===== src/rtl/noc_arb_pkg.sv =====
// Shared types and helpers for the packet-level NoC round-robin arbiter.
package noc_arb_pkg;

  typedef enum logic {
    IDLE = 1'b0,
    OWN  = 1'b1
  } arb_state_t;

  function automatic int rr_next(input int ptr, input int n);
    return (ptr + 1) % n;
  endfunction

endpackage


===== src/rtl/rr_priority_picker.sv =====
// Combinational round-robin picker: first asserted request at or after ptr, wrapping.
module rr_priority_picker
  import noc_arb_pkg::*;
#(
  parameter int NUM_SRC = 4,
  parameter int ID_W    = $clog2(NUM_SRC)
) (
  input  logic [NUM_SRC-1:0] req,
  input  logic [ID_W-1:0]    ptr,
  output logic               found,
  output logic [ID_W-1:0]    idx
);

  always_comb begin
    int cand;
    found = 1'b0;
    idx   = '0;
    cand  = int'(ptr);
    for (int k = 0; k < NUM_SRC; k++) begin
      if (!found && req[ID_W'(cand)]) begin
        found = 1'b1;
        idx   = ID_W'(cand);
      end
      cand = rr_next(cand, NUM_SRC);
    end
  end

endmodule


===== src/rtl/noc_rr_arbiter.sv =====
// Packet-level round-robin arbiter sharing one valid/ready link between NUM_SRC sources,
// with a per-packet beat watchdog that force-releases runaway grants.
module noc_rr_arbiter
  import noc_arb_pkg::*;
#(
  parameter  int NUM_SRC   = 4,
  parameter  int DATA_W    = 32,
  parameter  int MAX_BEATS = 64,
  localparam int ID_W      = $clog2(NUM_SRC)
) (
  input  logic                        clk,
  input  logic                        reset,
  input  logic [NUM_SRC-1:0]          src_valid,
  input  logic [NUM_SRC*DATA_W-1:0]   src_data,
  input  logic [NUM_SRC-1:0]          src_last,
  output logic [NUM_SRC-1:0]          src_ready,
  output logic                        out_valid,
  output logic [DATA_W-1:0]           out_data,
  output logic                        out_last,
  input  logic                        out_ready,
  output logic [ID_W-1:0]             grant_id,
  output logic                        busy,
  output logic                        wdog_err
);

  localparam int CNT_W = (MAX_BEATS > 0) ? $clog2(MAX_BEATS + 1) : 1;
  localparam bit WDOG_EN = (MAX_BEATS > 0);
  // Watchdog fires on the beat that would complete MAX_BEATS, i.e. when MAX_BEATS-1 are already counted.
  localparam logic [CNT_W-1:0] WDOG_LAST = (MAX_BEATS > 0) ? CNT_W'(MAX_BEATS - 1) : '0;
  localparam logic [CNT_W-1:0] CNT_MAX   = '1;

  arb_state_t       state;
  logic [ID_W-1:0]  rr_ptr;
  logic [CNT_W-1:0] beat_cnt;

  logic             pick_found;
  logic [ID_W-1:0]  pick_idx;

  logic              owner_valid;
  logic              owner_last;
  logic [DATA_W-1:0] owner_data;
  logic              beat;
  logic              wdog_hit;
  logic [ID_W-1:0]   next_ptr;

  rr_priority_picker #(
    .NUM_SRC (NUM_SRC),
    .ID_W    (ID_W)
  ) u_picker (
    .req   (src_valid),
    .ptr   (rr_ptr),
    .found (pick_found),
    .idx   (pick_idx)
  );

  assign owner_valid = src_valid[grant_id];
  assign owner_last  = src_last[grant_id];
  assign owner_data  = src_data[grant_id*DATA_W +: DATA_W];
  assign beat        = (state == OWN) && owner_valid && out_ready;
  assign wdog_hit    = WDOG_EN && (beat_cnt == WDOG_LAST);
  assign next_ptr    = ID_W'(rr_next(int'(grant_id), NUM_SRC));

  always_comb begin
    out_valid = 1'b0;
    out_data  = '0;
    out_last  = 1'b0;
    src_ready = '0;
    busy      = 1'b0;
    if (state == OWN) begin
      busy                = 1'b1;
      out_valid           = owner_valid;
      out_data            = owner_data;
      out_last            = owner_last;
      src_ready[grant_id] = out_ready;
    end
  end

  // Release always lands in IDLE, which guarantees one idle cycle between packets.
  always_ff @(posedge clk or posedge reset) begin
    if (reset) begin
      state    <= IDLE;
      rr_ptr   <= '0;
      grant_id <= '0;
      beat_cnt <= '0;
      wdog_err <= 1'b0;
    end else begin
      wdog_err <= 1'b0;
      unique case (state)
        IDLE: begin
          if (pick_found) begin
            state    <= OWN;
            grant_id <= pick_idx;
            beat_cnt <= '0;
          end
        end
        OWN: begin
          if (beat) begin
            if (beat_cnt != CNT_MAX) begin
              beat_cnt <= beat_cnt + 1'b1;
            end
            if (owner_last) begin
              state  <= IDLE;
              rr_ptr <= next_ptr;
            end else if (wdog_hit) begin
              state    <= IDLE;
              rr_ptr   <= next_ptr;
              wdog_err <= 1'b1;
            end
          end
        end
        default: state <= IDLE;
      endcase
    end
  end

endmodule


===== config.mk =====
export PLATFORM = ihp-sg13g2
export DESIGN_NAME = noc_rr_arbiter
export DESIGN_NICKNAME = d
export VERILOG_FILES = /design/src/rtl/noc_arb_pkg.sv /design/src/rtl/rr_priority_picker.sv /design/src/rtl/noc_rr_arbiter.sv
export SDC_FILE = /design/constraint.sdc
export NUM_CORES = 1
export LEC_CHECK = 0
export BUFFER_PORTS_ARGS = -buffer_cell sg13g2_buf_2
export CAP_MARGIN = 30
export CORE_UTILIZATION = 37
export CTS_CLUSTER_SIZE = 6
export DETAILED_ROUTE_END_ITERATION = 12
export PLACE_DENSITY_LB_ADDON = 0.12
export SYNTH_ARGS = -nofsm -noshare
export SYNTH_HDL_FRONTEND = slang
export SYNTH_SLANG_ARGS = --single-unit

===== constraint.sdc =====
create_clock -name clk -period 1.2 [get_ports clk]
set_clock_uncertainty 0.1 [all_clocks]
set_input_delay 0.18 -clock clk [delete_from_list [all_inputs] [get_ports clk]]
set_output_delay 0.18 -clock clk [all_outputs]
set_load 0.02 [all_outputs]

### Word-level counts from Yosys, hierarchy flattened

Index checks and enable logic that the tools add are counted.
W data, S select, Z words.

* multiplexer cells: 46
* equal/unequal tests: 5
* bitwise logic cells: 2
* magnitude comparators: 6
* reductions and logical operators: 13
* multipliers: 0
* add/subtract/negate cells: 5
* div/mod/pow operators: 0
* shift operators: 1

Operators by type and width (number)
* $shiftx A128 B8 Y32: 1
* $mux W32: 1
* $mux W1: 26
* $mux W7: 3
* $lt A2 B4 Y1 const B: 4
* $pmux W7 S2: 1
* $bmux W1 S2: 6
* $mux W2: 6
* $add A7 B1 Y7 const B: 1
* $eq A7 B6 Y1 const B: 1
* $ne A7 B7 Y1 const B: 1
* $logic_and A1 B1 Y1: 6
* $reduce_and A3 Y1: 2
* $add A2 B1 Y2 const B: 2
* $add A2 B2 Y2 const B: 2
* $and A4 B4 Y4: 1
* $mux W4: 1
* $ne A2 B1 Y1 const B: 2
* $logic_not A1 Y1: 3
* $lt A2 B3 Y1 const B: 1
* $demux W1 S2: 1
* $ge A2 B1 Y1 const B: 1
* $ne A2 B2 Y1 const B: 1
* $pmux W1 S2: 1
* 3 further kinds: 3

* register bits after elaboration: 13
* bits in latches: 0
* RAM bits: 0
* memory bits (read-only): 0
* output and inout bits: 42
* memories: 0

### Depth between registers and ports, before layout

Gate-level depths: netlist of the first run.

* depth after elaboration: 15
* depth in mapped cells: 5
* mapped depth without buffers: 4

### Hierarchy

From an unflattened synthesis of the first run, not the netlist that was laid out.

* cells, all modules: 173
* area, all modules: 3095.4 um^2

By module, submodules not included
* noc_rr_arbiter: times used 1, sequential area each 636.9 um^2, cells each 159, area an instance 2964.7 um^2
* rr_priority_picker: times used 1, sequential area each 0.0 um^2, cells each 14, area an instance 130.6 um^2

### Worst setup path after synthesis of the first run

OpenSTA, ideal clock, no wires.

* kind: register to output
* from: reg grant_id[0]
* to: out out_data[17]
* path buffers: 3
* arrival time: 969 ps
* required time: 920 ps
* setup slack: -49 ps
* stages on the path, launching flop included: 6
* cell sequence: dfrbpq_1 buf_8 buf_8 buf_4 mux4_1 and2_1

* word-level cells in the longest chain between the ends: 2

RTL lines
* start, declared: line noc_rr_arbiter.sv:21 `output logic [ID_W-1:0] grant_id,`
* start signal, assigned: line noc_rr_arbiter.sv:92 `grant_id <= pick_idx;`
* $shiftx A128 B8 Y32: line noc_rr_arbiter.sv:58 `assign owner_data = src_data[grant_id*DATA_W +: DATA_W];`
* $mux W32: line noc_rr_arbiter.sv:69 `if (state == OWN) begin`
* end, declared: line noc_rr_arbiter.sv:18 `output logic [DATA_W-1:0] out_data,`

Every way passes these cells.

### Final worst setup path of the first run

* from: reg grant_id[0]
* to: out out_data[8]

The elaborated chain is that of the path after synthesis.

==> results of run 1 <==
Yosys cell counts, types with 3 or more instances:
cell	count
and2_1	34
buf_1	8
mux4_1	34
nor2_1	7
nand2_1	5
nand4_1	3
nand2b_1	7
nor4_1	3
nor3_1	5
a21oi_1	5
mux2_1	5
dfrbpq_1	13
inv_1	11
o21ai_1	6
cells by family after synthesis:
family / after synthesis / share of synthesized area
XOR/XNOR: 2 / 0.00933
buffers and inverters: 24 / 0.0653
flip-flops: 13 / 0.205
AO/OA/AOI/OAI: 15 / 0.0484
multiplexers: 39 / 0.445
AND/OR/NAND/NOR: 75 / 0.227
area by class of cell:
type	count	share of cell area
flip-flops and latches	13	0.118
multi-input cells	131	0.421
clock inverters	1	0.000997
repair buffers	226	0.440
clock buffers	3	0.00798
inverters	11	0.0113
metal layers:
metal   vias to the layer above  track usage  routed length [µm]  part of all wire
Metal1                     1122            -                   -                 -
Metal2                      931        0.232                6270              0.53
Metal3                       26        0.158                5320              0.45
Metal4                        0      0.00178                 169             0.014
Metal5                        -            0                   0                 0
worst max-delay path: stages, from the launching register on:
cell and delay, ns:
dfrbpq_2 0.23, buf_1 0.10, buf_8 0.10, mux4_1 0.23, and2_1 0.08, buf_2 0.10
power by group through the flow:
stage	Clock (mW)	Combinational, mW	Sequential (mW)
finish	0.185	4.10	0.851
global route	0.204	4.32	0.868
CTS	0.186	3.74	0.854
detailed placement	0	3.43	0.854
global placement	0	3.40	0.847
floorplan	0	2.37	0.842
state kept, by name (all words and copies together) (netlist names):
register  cells
beat_cnt      7
grant_id      2
rr_ptr        2
state         1
wdog_err      1
worst paths after layout:
check,to,from,cells after the start,slack [ns]
setup / recovery,out_data[8],grant_id[0],5,-0.09
hold / removal,grant_id[1],src_valid[3],3,0.14
setup reg to reg,beat_cnt[4],grant_id[1],7,0.06
hold reg to reg,beat_cnt[1],beat_cnt[1],2,0.22
max in group asynchronous,beat_cnt[6],reset,3,0.55
min in group asynchronous,grant_id[1],reset,2,0.27
per-stage QoR:
step | std cells | instance area, µm² | utilization
3_5_place_dp | 369 | 4960 | 0.625
5_1_grt | 385 | 5460 | 0.689
6_report | 385 | 5460 | 0.689
4_1_cts | 379 | 5220 | 0.659
3_3_place_gp | 369 | 4960 | 0.625
2_1_floorplan | 168 | 3140 | -
repair_timing:
item                                    in CTS  in global routing
pin swaps                                    1                  2
hold endpoints to repair                     0                  0
setup buffers                                6                  7
endpoints found under the setup margin      37                 39
resized for setup                           20                 26
cells in the final DEF, fill, tap and decap left out, drive strengths merged, types with 3 or more instances in the layout:
master,count
a21oi,6
and2,34
buf,229
dfrbpq,13
inv,12
mux2,5
mux4,34
nand2,6
nand2b,7
nand4,3
nor2,7
nor3,5
nor4,4
o21ai,6
==> metrics.md, run 1 <==
| Metric | Value |
|---|---|
| Drc violations | `0` |
| Initial DRC Count | `between 100 and 150` |
| Outcome | `complete, but fails checks` |
| Worst Hold Class | `primary input to register` |
| Clock share of power | `0.036` |
| CTS tree | `done` |
| Worst setup SP type | `register` |
| DRT Pass-1 Iters | `4` |
| Gr usage total | `0.0959` |
| Synthesized flop and latch total | `13` |
| Power after layout | `roughly 5.1 mW` |
| Cells after Synth | `between 150 and 200` |
| RSZ-0062 raised after global routing | `true` |
| Worst IR Drop VDD | `6.76 mV` |
| Synth area leader | `mux4_1` |
| Max FO, Critical Path | `7` |
| Chip height | `roughly 130 µm` |
| Register area share after synthesis | `0.205` |
| Pins over their fanout limit | `0` |
| Final worst path period need | `about 1.3 ns` |
| WL final | `between 10000 and 15000 µm` |
| Worst skew pair latency | `about 0.17 ns` |
| Critical path arrival | `just over 1 ns` |
| Slew headroom | `0.863` |
| Sum Neg Setup Slack | `-2.27 ns` |
| Pleak | `around 210 nW` |
| Layout area overhead | `75.5%` |
| Seq pwr share | `0.166` |
| Fmax | `a little under 800 MHz` |
| H-tree depth | `1` |
| Drt wl/cell | `between 30 and 40 µm` |
| Post-DP HPWL | `between 10000 and 15000 µm` |
| Fin crit share | `1.08` |
| Internal power | `between 3 and 4 mW` |
| # fillers | `386` |
| Vias per cell | `between 5 and 6` |
| MaxCap Viol Count | `0` |
| # setup viols final | `33` |
| Chip width | `127 µm` |
| CP Capture Type | `output port` |
| Pwr/cell area | `between 900 and 1000 nW/µm²` |
| Clock tree sinks | `13` |
| CTS Hold Buffers Added | `0` |
| Multi-input combinational cell area | `about 2300 µm²` |
| Tap cell count | `0` |
| Post-synth cell types | `29` |
| Clock buffer depth | `2` |
| Initial antenna violation count | `0` |
| Failing checks | `setup timing` |
| YS warnings | `1` |
| FF+latch area | `~640 µm²` |
| Clock tree root driver cell | `buf_4` |
| Final worst setup slack | `-0.0943 ns` |
| Synthesized net count | `slightly above 300` |
| Syn avg cell area | `around 19 µm²` |
| Mapped cell area | `slightly above 3000 µm²` |
| Largest net degree at the start of global routing | `9` |
| Num CTS Buffers | `3` |
| Via count | `2079` |
| Final Net Count | `between 500 and 600` |
| Slew Limit Fails | `0` |
| Gpl congestion | `about 0.64` |
| Crit path required time | `just over 0.9 ns` |
| N_diodes | `0` |
| Psw | `around 1.8 mW` |
| Top post-synthesis cells by area | `mux4_1 42%, dfrbpq_1 20%, and2_1 9.9%, mux2_1 2.9%, nand2b_1 2.0%` |
| Hold Violations, Final | `0` |
| Core Box Area | `just under 8000 µm²` |
| Number of port buffers | `between 150 and 200` |
| Layout cell share with drive strength beyond 1 | `0.574` |
| Combinational share of power | `0.798` |
| Vias in the first global route | `between 2000 and 2500` |
| Post-placement worst setup slack | `~0.030 ns` |
| Actual slew at the worst max-slew pin | `about 0.34 ns` |
| Primary FF master, synth | `dfrbpq_1` |
| I/O Pins | `181` |
| Synth top area share | `0.416` |
| Min Hold Slack | `0.136 ns` |
| Sw Share | `0.349` |
| Row count | `23` |
| Clk pin slew, worst setup/hold paths | `around 0.05 ns` |
| WS Path Type | `register to output port` |
| Starting density of the core | `0.392` |
| First-pass GRT wire length | `around 17000 µm` |
| Die area | `16100 µm²` |
| Routed Antenna Nets | `0` |
| Total grt overflow | `0` |
Power figures use the tool's default switching activity.
==> run 2: changes to the inputs <==
SKIP_CTS_REPAIR_TIMING = 1   (was unset)
==> metrics.md, run 2 (synthesis results as in run 1) <==
| Metric | Value |
|---|---|
| Outcome | `complete, but fails checks` |
| Failing checks | `setup timing` |
| CP Capture Type | `output port` |
| Crit path cell chain | `buf_8 -> buf_2 -> mux4_1 -> and2_1 -> buf_2` |
| Worst skew pair latency | `between 0.15 and 0.2 ns` |
| Post-DP HPWL | `just over 10000 µm` |
| Biggest regs | `beat_cnt: 7 flops, grant_id: 2 flops, rr_ptr: 2 flops` |
| Clock tree sinks | `13` |
| Slew headroom | `0.865` |
| Clock share of power | `0.036` |
| Post-placement worst setup slack | `slightly above 0.03 ns` |
| Commonest cells after routing, fill and taps aside | `180 x buf_2, 34 x mux4_1, 33 x and2_1` |
| N_diodes | `0` |
| DRT Pass-1 Iters | `4` |
| Min Hold Slack | `approximately 0.14 ns` |
| Layout area overhead | `71.6%` |
| Drc violations | `0` |
| Worst Hold Class | `primary input to register` |
| Gr usage total | `0.0949` |
| Tap cell count | `0` |
| Largest net degree at the start of global routing | `9` |
| Max FO, Critical Path | `5` |
| Critical path arrival | `1.01 ns` |
| Cell mode on critical path | `buf_2` |
| Number of port buffers | `180` |
| Gpl congestion | `approximately 0.64` |
| Psw | `around 1.7 mW` |
| MaxCap Viol Count | `0` |
| Sw Share | `0.352` |
| Chip height | `about 130 µm` |
| I/O Pins | `181` |
| Vias per cell | `approximately 5.4` |
| Final worst path period need | `between 1 and 1.5 ns` |
| Seq pwr share | `0.172` |
| Routed Antenna Nets | `0` |
| Crit path largest cell delay | `around 0.23 ns` |
| Actual slew at the worst max-slew pin | `roughly 0.34 ns` |
| Metal3 wire len | `5300 µm` |
| Max Used Layer | `Metal4` |
| Worst setup SP type | `register` |
| Hold Violations, Final | `0` |
| Core Box Area | `around 7900 µm²` |
| Total grt overflow | `0` |
| Initial DRC Count | `~140` |
| WS Path Type | `register to output port` |
| Most common cell after layout, fill and taps aside | `buf_2` |
| Row count | `23` |
| # fillers | `400` |
| Pins over their fanout limit | `0` |
| Multi-input combinational cell area | `2290 µm²` |
| RSZ-0062 raised after global routing | `true` |
| Num CTS Buffers | `3` |
| Starting density of the core | `0.392` |
| Combinational share of power | `0.792` |
| Worst IR Drop VDD | `5.71 mV` |
| Crit path buf inv count | `3` |
| Die area | `16100 µm²` |
| WL final | `11600 µm` |
| Sum Neg Setup Slack | `-2.10 ns` |
| Fin crit share | `1.08` |
| Pwr/cell area | `a little over 900 nW/µm²` |
| H-tree depth | `1` |
| FF+latch area | `between 600 and 700 µm²` |
| Clock tree root driver cell | `buf_4` |
| Metal2 WL | `6150 µm` |
| First-pass GRT wire length | `roughly 17000 µm` |
| Max reg flops | `7` |
| Chip width | `between 100 and 150 µm` |
| Metal4 routed WL | `173 µm` |
| CTS tree | `done` |
| # setup viols final | `34` |
| Cell family with most CP delay | `buffers and inverters` |
| Pleak | `between 200 and 250 nW` |
| Final worst setup slack | `-0.0927 ns` |
| Fmax | `774 MHz` |
| Slowest cell on crit path | `dfrbpq_2` |
| Internal power | `3.21 mW` |
| Crit path required time | `between 0.9 and 1 ns` |
| Initial antenna violation count | `0` |
| Layout cell share with drive strength beyond 1 | `0.565` |
| Slew Limit Fails | `0` |
| Clock buffer depth | `2` |
| Final Net Count | `524` |
| Clk pin slew, worst setup/hold paths | `0.05 ns` |
| Via count | `2061` |
| Top reg by flops | `beat_cnt` |
| Vias in the first global route | `between 2000 and 2500` |
| Drt wl/cell | `30.3 µm` |
[run 2: power by group through the flow]
stage | registers [mW] | logic (mW) | clock network, mW
floorplan | 0.842 | 2.37 | 0
global placement | 0.847 | 3.40 | 0
detailed placement | 0.854 | 3.43 | 0
CTS | 0.845 | 3.44 | 0.186
global route | 0.869 | 4.13 | 0.202
finish | 0.851 | 3.92 | 0.179
[run 2: worst min-delay path, stage by stage]
cell and delay [ns]:
buf_2 0.08, a21oi_1 0.05, o21ai_1 0.06
[run 2: worst paths after layout]
check / from / endpoint / slack (ns) / cells past startpoint
min in group asynchronous: reset / grant_id[1] / 0.28 / 2
min: src_valid[3] / grant_id[1] / 0.14 / 3
max in group asynchronous: reset / beat_cnt[6] / 0.55 / 3
max: grant_id[0] / out_data[1] / -0.09 / 5
min reg2reg: beat_cnt[1] / beat_cnt[1] / 0.22 / 2
max reg2reg: grant_id[0] / rr_ptr[1] / 0.06 / 5
[run 2: layout make-up]
class,count,area share
clock buffer,3,0.00815
clock inverter,1,0.00102
inverter,11,0.0116
multi-input combinational,131,0.428
sequential,13,0.121
timing repair buffer,225,0.431
[run 2: metal layers]
metal   global-route usage  up-vias
Metal1                   -     1113
Metal2               0.226      924
Metal3               0.159       24
Metal4             0.00178        0
Metal5                   0        -
[run 2: stage by stage]
stage | area [µm²] | total power [mW] | std cells | utilization
2_1_floorplan | 3140 | 3.21 | 168 | -
3_3_place_gp | 4960 | 4.25 | 369 | 0.625
3_5_place_dp | 4960 | 4.28 | 369 | 0.625
4_1_cts | 5000 | 4.47 | 373 | 0.631
5_1_grt | 5340 | 5.20 | 384 | 0.673
6_report | 5340 | 4.95 | 384 | 0.673
==> run 3: changes to the inputs <==
SKIP_LAST_GASP = 1   (was unset)
==> metrics.md, run 3 (synthesis results as in run 1) <==
| Metric | Value |
|---|---|
| MaxCap Viol Count | `0` |
| Top reg by flops | `beat_cnt` |
| Post-DP Area | `about 5000 µm²` |
| Pwr/cell area | `~900 nW/µm²` |
| Number of port buffers | `180` |
| Pins over their fanout limit | `0` |
| WS Path Type | `register to output port` |
| CTS tree | `done` |
| Via count | `roughly 2100` |
| Max FO, Critical Path | `5` |
| Num CTS Buffers | `3` |
| Drc violations | `0` |
| Max reg flops | `7` |
| DRT Pass-1 Iters | `4` |
| Slew Limit Fails | `0` |
| # setup viols final | `34` |
| Worst IR Drop VDD | `6.58 mV` |
| Die area | `~16000 µm²` |
| # fillers | `405` |
| Worst setup SP type | `register` |
| Initial antenna violation count | `0` |
| Metal2 WL | `6180 µm` |
| Vias per cell | `approximately 5.4` |
| Min Hold Slack | `0.135 ns` |
| Metal3 wire len | `approximately 5300 µm` |
| N_diodes | `0` |
| Drt wl/cell | `30.2 µm` |
| Vias in the first global route | `2301` |
| Hold Crit Depth | `3` |
| Biggest regs | `beat_cnt: 7 flops, grant_id: 2 flops, rr_ptr: 2 flops` |
| Initial DRC Count | `130` |
| Row count | `23` |
| Most common cell after layout, fill and taps aside | `buf_2` |
| Register-to-Register Path Depth | `5` |
| Final Net Count | `around 520` |
| Crit path required time | `between 0.9 and 1 ns` |
| Clk pin slew, worst setup/hold paths | `around 0.05 ns` |
| Fin crit share | `1.07` |
| Slew headroom | `0.865` |
| Total grt overflow | `0` |
| Chip width | `between 100 and 150 µm` |
| Largest net degree at the start of global routing | `9` |
| Chip height | `roughly 130 µm` |
| I/O Pins | `roughly 180` |
| Post-placement worst setup slack | `0.0303 ns` |
| Hold Violations, Final | `0` |
| Worst skew pair latency | `~0.17 ns` |
| First-pass GRT wire length | `between 15000 and 20000 µm` |
| Fmax | `~780 MHz` |
| Clock tree root driver cell | `buf_4` |
| Final worst setup slack | `-0.0839 ns` |
| Routed Antenna Nets | `0` |
| Worst Hold Class | `primary input to register` |
| CP Capture Type | `output port` |
| Commonest cells after routing, fill and taps aside | `181 x buf_2, 34 x mux4_1, 33 x and2_1` |
| Final instance area | `approximately 5300 µm²` |
| Final worst path period need | `1.28 ns` |
| Failing checks | `setup timing` |
| Clock buffer depth | `2` |
| Outcome | `complete, but fails checks` |
| Tap cell count | `0` |
| Sum Neg Setup Slack | `-2.13 ns` |
| Gpl congestion | `about 0.64` |
| Non-Filler Instances | `roughly 380` |
| Layout cell share with drive strength beyond 1 | `0.565` |
| Actual slew at the worst max-slew pin | `between 0.3 and 0.4 ns` |
| H-tree depth | `1` |
| Final Core Density | `0.669` |
| Layout area overhead | `70.4%` |
| Metal4 routed WL | `approximately 120 µm` |
| FF+latch area | `~640 µm²` |
| Post-DP HPWL | `a little over 10000 µm` |
| RSZ-0062 raised after global routing | `true` |
| Starting density of the core | `0.392` |
| Critical path arrival | `1.00 ns` |
| Gr usage total | `0.0949` |
| Pleak | `~210 nW` |
| Clock tree sinks | `13` |
| Placed Instances | `369` |
| WL final | `about 12000 µm` |
| Multi-input combinational cell area | `2290 µm²` |
| Power after layout | `4.89 mW` |
| Core Box Area | `just under 8000 µm²` |
| R2R Setup Slk | `approximately 0.060 ns` |
## run 3: cell types whose count changed in the layout (fill, tap and decap cells not counted)
cell and delta:
buf_2 +1, buf_16 -1
## run 3: worst max-delay path: stages (launching register included)
cell      delay, ns
dfrbpq_2       0.23
buf_8          0.10
buf_2          0.08
mux4_1         0.23
and2_1         0.09
buf_2          0.10
## run 3: path summary, 6_finish.rpt
| kind | start | end |
|---|---|---|
| worst max register to register | grant_id[0] | rr_ptr[1] |
| max in group asynchronous | reset | beat_cnt[6] |
| worst min register to register | beat_cnt[1] | beat_cnt[1] |
| min in group asynchronous | reset | grant_id[1] |
| worst max-delay path | grant_id[0] | out_data[1] |
| worst min-delay path | src_valid[3] | grant_id[1] |
## run 3: final cells by class
cell class              instances  share of cell area
multi-input cells             131               0.431
clock buffers                   3             0.00821
inverters                      11              0.0116
flip-flops and latches         13               0.121
repair buffers                225               0.427
clock inverters                 1             0.00103
## run 3: per-layer routing
metal	up-vias	global-route usage	share of wire
Metal1	1112	-	-
Metal2	934	0.226	0.53
Metal3	20	0.159	0.46
Metal4	0	0.00178	0.010
Metal5	-	0	0
## run 3: power breakdown
part | internal, mW | switching (mW)
clock | 0.0946 | 0.0848
combinational | 2.30 | 1.56
sequential | 0.765 | 0.0869
total | 3.15 | 1.73
